$ cat src/rtl/cadr_mux_arbiter.sv
// Two-requester round-robin arbiter and sequencer for a shared 2:1 address/data mux bank
// feeding one memory port. Enforces break-before-make on the mux select.
module cadr_mux_arbiter #(
  parameter int unsigned SETUP_CYC = 1,
  parameter int unsigned TIMEOUT   = 15,
  parameter int unsigned TW        = 4
) (
  input  logic CLK,
  input  logic RESET_N,
  input  logic REQ_A,
  input  logic REQ_B,
  input  logic MEM_DONE,
  output logic ACK_A,
  output logic ACK_B,
  output logic ERR,
  output logic MUX_SEL,
  output logic MUX_ENB_N,
  output logic MEM_GO,
  output logic BUSY
);

  typedef enum logic [1:0] {
    IDLE,
    SETUP,
    ACCESS,
    RELEASE
  } state_t;

  localparam logic [TW-1:0] SETUP_LAST   = TW'(SETUP_CYC - 1);
  localparam logic [TW-1:0] TIMEOUT_LAST = TW'(TIMEOUT - 1);

  state_t        state, state_nxt;
  logic [TW-1:0] cnt, cnt_nxt;
  logic          last_b, last_b_nxt;
  logic          grant_b;
  logic          ack_a_nxt, ack_b_nxt, err_nxt;
  logic          sel_nxt, enb_n_nxt, go_nxt, busy_nxt;

  // On a tie B wins only when A was served last; a lone request wins outright.
  assign grant_b = REQ_B & (~REQ_A | ~last_b);

  always_comb begin
    state_nxt  = state;
    cnt_nxt    = cnt;
    last_b_nxt = last_b;
    sel_nxt    = MUX_SEL;
    enb_n_nxt  = MUX_ENB_N;
    busy_nxt   = BUSY;
    go_nxt     = 1'b0;
    ack_a_nxt  = 1'b0;
    ack_b_nxt  = 1'b0;
    err_nxt    = 1'b0;
    case (state)
      IDLE: begin
        enb_n_nxt = 1'b1;
        busy_nxt  = 1'b0;
        if (REQ_A || REQ_B) begin
          sel_nxt   = grant_b;
          enb_n_nxt = 1'b0;
          busy_nxt  = 1'b1;
          cnt_nxt   = '0;
          state_nxt = SETUP;
        end
      end
      SETUP: begin
        if (cnt == SETUP_LAST) begin
          go_nxt    = 1'b1;
          cnt_nxt   = '0;
          state_nxt = ACCESS;
        end else begin
          cnt_nxt = cnt + TW'(1);
        end
      end
      ACCESS: begin
        // MEM_DONE on the final timeout cycle still counts as a clean completion.
        if (MEM_DONE || (cnt == TIMEOUT_LAST)) begin
          ack_a_nxt = ~MUX_SEL;
          ack_b_nxt = MUX_SEL;
          err_nxt   = ~MEM_DONE;
          state_nxt = RELEASE;
        end else begin
          go_nxt  = 1'b1;
          cnt_nxt = cnt + TW'(1);
        end
      end
      RELEASE: begin
        enb_n_nxt  = 1'b1;
        busy_nxt   = 1'b0;
        last_b_nxt = MUX_SEL;
        state_nxt  = IDLE;
      end
      default: begin
        enb_n_nxt = 1'b1;
        busy_nxt  = 1'b0;
        state_nxt = IDLE;
      end
    endcase
  end

  always_ff @(posedge CLK or negedge RESET_N) begin
    if (!RESET_N) begin
      state     <= IDLE;
      cnt       <= '0;
      last_b    <= 1'b1;
      MUX_SEL   <= 1'b0;
      MUX_ENB_N <= 1'b1;
      MEM_GO    <= 1'b0;
      ACK_A     <= 1'b0;
      ACK_B     <= 1'b0;
      ERR       <= 1'b0;
      BUSY      <= 1'b0;
    end else begin
      state     <= state_nxt;
      cnt       <= cnt_nxt;
      last_b    <= last_b_nxt;
      MUX_SEL   <= sel_nxt;
      MUX_ENB_N <= enb_n_nxt;
      MEM_GO    <= go_nxt;
      ACK_A     <= ack_a_nxt;
      ACK_B     <= ack_b_nxt;
      ERR       <= err_nxt;
      BUSY      <= busy_nxt;
    end
  end

endmodule

$ cat config.mk
export PLATFORM = asap7
export DESIGN_NAME = cadr_mux_arbiter
export DESIGN_NICKNAME = d
export VERILOG_FILES = /design/src/rtl/cadr_mux_arbiter.sv
export SDC_FILE = /design/constraint.sdc
export NUM_CORES = 1
export LEC_CHECK = 0
export ABC_CLOCK_PERIOD_IN_PS = 340
export BUFFER_PORTS_ARGS = -buffer_cell BUFx3_ASAP7_75t_R
export CAP_MARGIN = 20
export CORE_MARGIN = 1.5
export CORE_UTILIZATION = 60
export CORNER = BC
export DETAILED_ROUTE_END_ITERATION = 6
export PLACE_DENSITY = 0.88
export SETUP_SLACK_MARGIN = 10.0
export SYNTH_ARGS = -nofsm -noshare
export SYNTH_HDL_FRONTEND = slang
export SYNTH_SLANG_ARGS = --single-unit
export TNS_END_PERCENT = 30
$ cat constraint.sdc
# times in ps, capacitances in fF
create_clock -name CLK -period 340 [get_ports CLK]
set_input_delay 51 -clock CLK [delete_from_list [all_inputs] [get_ports CLK]]
set_output_delay 51 -clock CLK [all_outputs]
set_load 1 [all_outputs]
==> run_results.csv, run 1 <==
group,metric,value,unit
status,outcome,"complete, no violations",
sta,fmax,5560,MHz
cts,htree_levels,1,
sta,setup_viol,0,
die,die_h,7.35,um
yosys,ys_seq_area_share,46.8,%
final_layout,num_antenna_cells,0,
power_and_ir_drop,power_density,23900,mW/mm^2
critical_path,critPathLaunchType,"register",
detailed_routing,postRouteAntennaNets,0,
placement,gp_congestion,0.501,
final_layout,final.fill_count,86,
power_and_ir_drop,seq_power_share,36.4,%
yosys,synth_area,11.3,sq um
sta,rsz0062_at_grt,"false",
power_and_ir_drop,leakagePower,6.27,nW
critical_path,r2r_setup_slack,160,ps
sta,final_hold_viol_count,0,
die,initial_core_util,64.8,%
detailed_routing,post_drt_wl_per_cell,1.32,um
sta,tightest_slew,72.0,ps
final_layout,nNetsFinal,112,
cts,clkTransAtPathRegs,18,ps
global_routing,grt_usage,4.52,%
global_routing,grt_pass1_wl,304,um
power_and_ir_drop,p_int,0.000198,W
critical_path,endpoint,"cnt[3]",
power_and_ir_drop,power.total,0.000328,W
global_routing,grt_pass1_vias,765,
critical_path,crit_fanout,9,
final_layout,multi_input_area,5.02,sq um
placement,placedInstanceArea,13.4,sq um
detailed_routing,drt-pass1-iter-count,3,
cts,cts_setup_buffers,0,
placement,port_buffers,11,
final_layout,postLayoutCoreUtil,78.6,%
cts,cts_tree,"done",
critical_path,r2r-end,"cnt[3]",
cts,insertion_delay,31,ps
critical_path,r2r_cells,5,
yosys,async_reset_ff_share,100,%
yosys,synth_warnings,1,
placement,dp_cells,132,
sta,layout_min_cycle_time,180,ps
final_layout,ff_latch_area,5.31,sq um
die,dieArea,53.9,sq um
critical_path,crit_arrival,209,ps
yosys,yosys_register_bits,14,
critical_path,cp.required,369,ps
cts,hold_buffers,0,
job,drv_cap,0,
power_and_ir_drop,switching_share,39.6,%
power_and_ir_drop,power.switching,0.000130,W
detailed_routing,num_vias,776,
cts,clock_path_buffers,2,
die,core,17.5,sq um
final_layout,drive_gt1_share,29.2,%
detailed_routing,drcViolationCount,0,
global_routing,grt_overflow,0,
cts,post_cts_resized,0,
global_routing,grt_start_max_net_pins,15,
cts,cts.sinks,14,
sta,max_slew_margin,77.5,%
critical_path,critPathKind,"reg2reg",
detailed_routing,viasPerCell,5.71,
sta,tns,0,ps
yosys,ys.flop_type,"DFFASRHQNx1",
min_path,min_path_type,"in2async",
final_layout,fin_area,13.7,sq um
sta,finClkSkew,1.97,ps
yosys,synth_comb_area_leader,"simple AND/OR/NAND/NOR gates",
power_and_ir_drop,irDropWorstVdd,6510,uV
yosys,synth-xor-area-share,0,%
die,ios,12,
power_and_ir_drop,comb_power_share,50.0,%
critical_path,r2r_start,"state[1]",
placement,dp_hpwl,145,um
die,rows,15,
detailed_routing,drtIter0Drc,5,
critical_path,cp-end-kind,"register",
final_layout,synthToLayoutAreaGrowth,21.4,%
final_layout,layoutNonFillerInstCount,136,
sta,fin_crit_sh,52.9,%
yosys,synth_cell_types,23,
yosys,synthCells,81,
critical_path,cp-startpoint,"state[1]",
yosys,yosys.area_share.adder,0,%
power_and_ir_drop,clock_power_share,13.6,%
yosys,syn_avg_cell_area,0.140,sq um
yosys,synth_compound_gate_area_share,21.4,%
yosys,synthSimpleGateAreaFrac,22.9,%
sta,slew_viol_final,0,
detailed_routing,drt_wl_total,180,um
cts,cts-root-buf,"BUFx2",
die,die_x,7.35,um
cts,cts_inserted_buffers,3,
## registers in the layout, summed over array words and instances, names as in the netlist
register,cells
ACK_B,1
cnt,4
BUSY,1
ERR,1
ACK_A,1
MUX_SEL,1
MUX_ENB_N,1
last_b,1
state,2
MEM_GO,1
## synth_stat cells, types with 2 or more instances
master,number,area (sq um)
DFFASRHQNx1,14,5.31
INVx1,12,0.525
AO21x1,8,0.700
AND3x1,6,0.525
NOR2x1,6,0.525
OA21x2,4,0.408
OR3x1,4,0.350
AND2x2,3,0.262
NAND2x1,3,0.262
OAI21x1,3,0.350
AO22x1,2,0.262
AOI21x1,2,0.233
BUFx6f,2,0.292
OA211x2,2,0.233
OR2x2,2,0.175
## power by group through the flow
stage          sequential [W]  clock (W)  combinational [W]
4_1_cts              0.000119  0.0000450           0.000164
3_5_place_dp         0.000121          0           0.000163
3_3_place_gp         0.000121          0           0.000161
2_1_floorplan        0.000102          0           0.000164
6_report             0.000119  0.0000447           0.000164
5_1_grt              0.000121  0.0000468           0.000171
## layout by cell type (no fill, tap or decap), types with 3 or more instances in the layout
cell type / netlist / routed
DFFASRHQNx1: 14 / 14
TIEHIx1: 1 / 14
INVx1: 12 / 12
BUFx3: 1 / 11
AO21x1: 8 / 8
NOR2x1: 6 / 6
AND3x1: 6 / 6
OA21x2: 4 / 4
OR3x1: 4 / 4
AND2x2: 3 / 3
NAND2x1: 3 / 3
OAI21x1: 3 / 3
BUFx2: 0 / 3
## kinds of logic after synthesis
group           after synthesis
simple gates                 28
compound gates               22
other cells                   1
buf+inv                      16
flops                        14
## stage by stage
step,setup slack [ps],hold slack (ps)
floorplan,180,25.2
global placement,163,46.9
global route,157,16.6
CTS,161,16.4
finish,160,16.5
detailed placement,162,47.6
## critical path: stages (launching register included)
cell	delay, ps
DFFASRHQNx1	66
INVx2	21
AO21x1	22
OA21x2	21
OR3x1	21
OA211x2	25
## routing by layer
metal / global-route usage, % / routed length (um) / vias to the layer above
M2: 9.05 / 61 / 407
M1: - / - / 303
M6: 0 / 0 / 0
M7: 0 / 0 / -
M3: 9.20 / 91 / 56
M5: 2.04 / 7 / 0
M4: 1.77 / 20 / 10
## cell type report
type                       instances  area share, %
inverter                          13           4.24
sequential                        14           38.6
multi-input combinational         50           36.5
clock buffer                       4           2.86
timing repair buffer              11           7.00
tap                               30           6.36
tie                               14           4.45
## worst min-delay path by stage
stage,startpoint,endpoint,slack (ps),cells after the start
6_report,RESET_N,state[0],17,1
5_1_grt,RESET_N,state[0],17,1
4_1_cts,RESET_N,state[0],16,1
3_5_place_dp,MUX_SEL,ACK_A,48,1
3_3_place_gp,MUX_SEL,ACK_A,47,1
2_1_floorplan,RESET_N,MUX_ENB_N,25,0
Note: power is estimated with default switching activity, not from simulation.
==> inputs of run 2 (changes only) <==
ABC_CLOCK_PERIOD_IN_PS = 178   (was 340)
CORE_UTILIZATION = 55   (was 60)
PLACE_DENSITY = 0.82   (was 0.88)
clock period = 178 ps   (was 340 ps; I/O delays follow)
==> run_results.csv, run 2 (synthesis gave the netlist of run 1 again) <==
group,metric,value,unit
critical_path,critPathLaunchType,"register",
die,core,19.4,sq um
final_layout,final.fill_count,107,
cts,cts.sinks,14,
sta,final_hold_viol_count,0,
final_layout,layoutNonFillerInstCount,144,
detailed_routing,postRouteAntennaNets,0,
critical_path,critPathKind,"reg2reg",
sta,fin_crit_sh,93.6,%
detailed_routing,num_vias,833,
cts,insertion_delay,30,ps
critical_path,r2r_setup_slack,11,ps
detailed_routing,post_drt_wl_per_cell,1.33,um
final_layout,fin_area,14.2,sq um
critical_path,crit_fanout,5,
sta,max_slew_margin,83.1,%
critical_path,r2r_cells,6,
sta,layout_min_cycle_time,167,ps
placement,dp_cells,138,
detailed_routing,drcViolationCount,0,
critical_path,crit_chain,"BUFx3 -> AND4x2 -> OR3x1 -> OA21x2 -> OAI21x1 -> OA211x2",
placement,gp_congestion,0.509,
sta,finClkSkew,1.62,ps
global_routing,grt_pass1_vias,798,
sta,setup_viol,0,
critical_path,max_stage_delay,48,ps
sta,fin_ws,11.4,ps
global_routing,grt_pass1_wl,330,um
sta,tns,0,ps
final_layout,synthToLayoutAreaGrowth,25.6,%
cts,htree_levels,1,
die,dieArea,56.8,sq um
power_and_ir_drop,power_density,44200,mW/mm^2
final_layout,layout_common_cells,"17 x BUFx3, 14 x DFFASRHQNx1, 14 x TIEHIx1",
cts,cts_tree,"done",
critical_path,r2r_start,"cnt[1]",
global_routing,grt_usage,4.42,%
detailed_routing,drt_wl_total,192,um
sta,rsz0062_at_grt,"false",
die,ios,12,
sta,tightest_slew,54.2,ps
cts,cts-root-buf,"BUFx2",
power_and_ir_drop,leakagePower,6.79,nW
min_path,min_path_type,"in2async",
sta,slew_viol_final,0,
die,die_x,7.54,um
die,rows,16,
status,outcome,"complete, no violations",
placement,dp_hpwl,150,um
cts,clkTransAtPathRegs,17,ps
cts,clock_path_buffers,2,
critical_path,crit_arrival,195,ps
sta,fmax,6000,MHz
critical_path,cp-startpoint,"cnt[1]",
critical_path,cp.required,206,ps
final_layout,largestRegisters,"cnt x4, state x2",
placement,dp_slack,11.9,ps
detailed_routing,drtIter0Drc,17,
critical_path,r2r-end,"cnt[3]",
cts,cts_inserted_buffers,3,
placement,port_buffers,11,
power_and_ir_drop,power.total,0.000628,W
final_layout,drive_gt1_share,33.0,%
final_layout,num_antenna_cells,0,
detailed_routing,viasPerCell,5.78,
global_routing,grt_overflow,0,
power_and_ir_drop,irDropWorstVdd,12500,uV
die,initial_core_util,58.5,%
job,drv_cap,0,
final_layout,layout_commonest_cell,"BUFx3",
detailed_routing,drt-pass1-iter-count,2,
final_layout,nNetsFinal,119,
die,die_h,7.54,um
cts,post_cts_resized,0,
critical_path,cp-end-kind,"register",
final_layout,largest_reg_flops,4,
critical_path,cp_slowest_cell,"DFFASRHQNx1",
final_layout,top_register,"cnt",
global_routing,grt_start_max_net_pins,15,
placement,placedInstanceArea,13.8,sq um
[run 2: through the flow]
step / hold WS, ps / util (%)
CTS: 4.75 / 73.0
finish: 4.20 / 73.5
floorplan: 0.908 / -
global route: 3.95 / 73.5
detailed placement: 31.0 / 71.1
global placement: 31.1 / 71.1
[run 2: layer usage]
layer  vias to the layer above  routed length (um)  part of all wire, %  GRT usage (%)
M7                           -                   0                    0              0
M3                          53                  96                   50           9.30
M6                           0                   0                    0              0
M4                          10                  19                  9.9           1.79
M5                           0                   6                  3.1           1.53
M2                         454                  69                   36           8.85
M1                         316                   -                    -              -
[run 2: repair_timing]
action,CTS,global route
setup endpoints to repair,1,1
hold endpoints to repair,14,0
hold buffers,1,0
setup buffers,1,1
[run 2: power by group]
group          switching (W)  internal (W)   total, W
sequential         0.0000405      0.000165   0.000206
combinational       0.000176      0.000188   0.000365
clock              0.0000353     0.0000229  0.0000582
total               0.000252      0.000376   0.000628
[run 2: critical path: cells and delay by family, from the launching register on]
kind,cells,cell delay (ps)
buffers and inverters,1,17
flip-flops,1,48
AND/OR/NAND/NOR,2,46
AO/OA/AOI/OAI,3,52
[run 2: cell type report]
class | instances | area (sq um) | area share (%)
clock buffer | 3 | 0.219 | 1.54
inverter | 13 | 0.583 | 4.10
sequential | 14 | 5.31 | 37.3
tie | 14 | 0.612 | 4.30
timing repair buffer | 18 | 1.56 | 11.0
multi-input combinational | 50 | 5.02 | 35.2
tap | 32 | 0.933 | 6.56
[run 2: worst max path at each step]
stage / to / slack [ps] / cells after the start
after floorplan: cnt[3] / 18 / 5
after global placement: cnt[3] / 16 / 5
after detailed placement: cnt[3] / 12 / 5
after CTS: cnt[3] / 12 / 5
after global routing: cnt[3] / 9 / 6
final: cnt[3] / 11 / 6
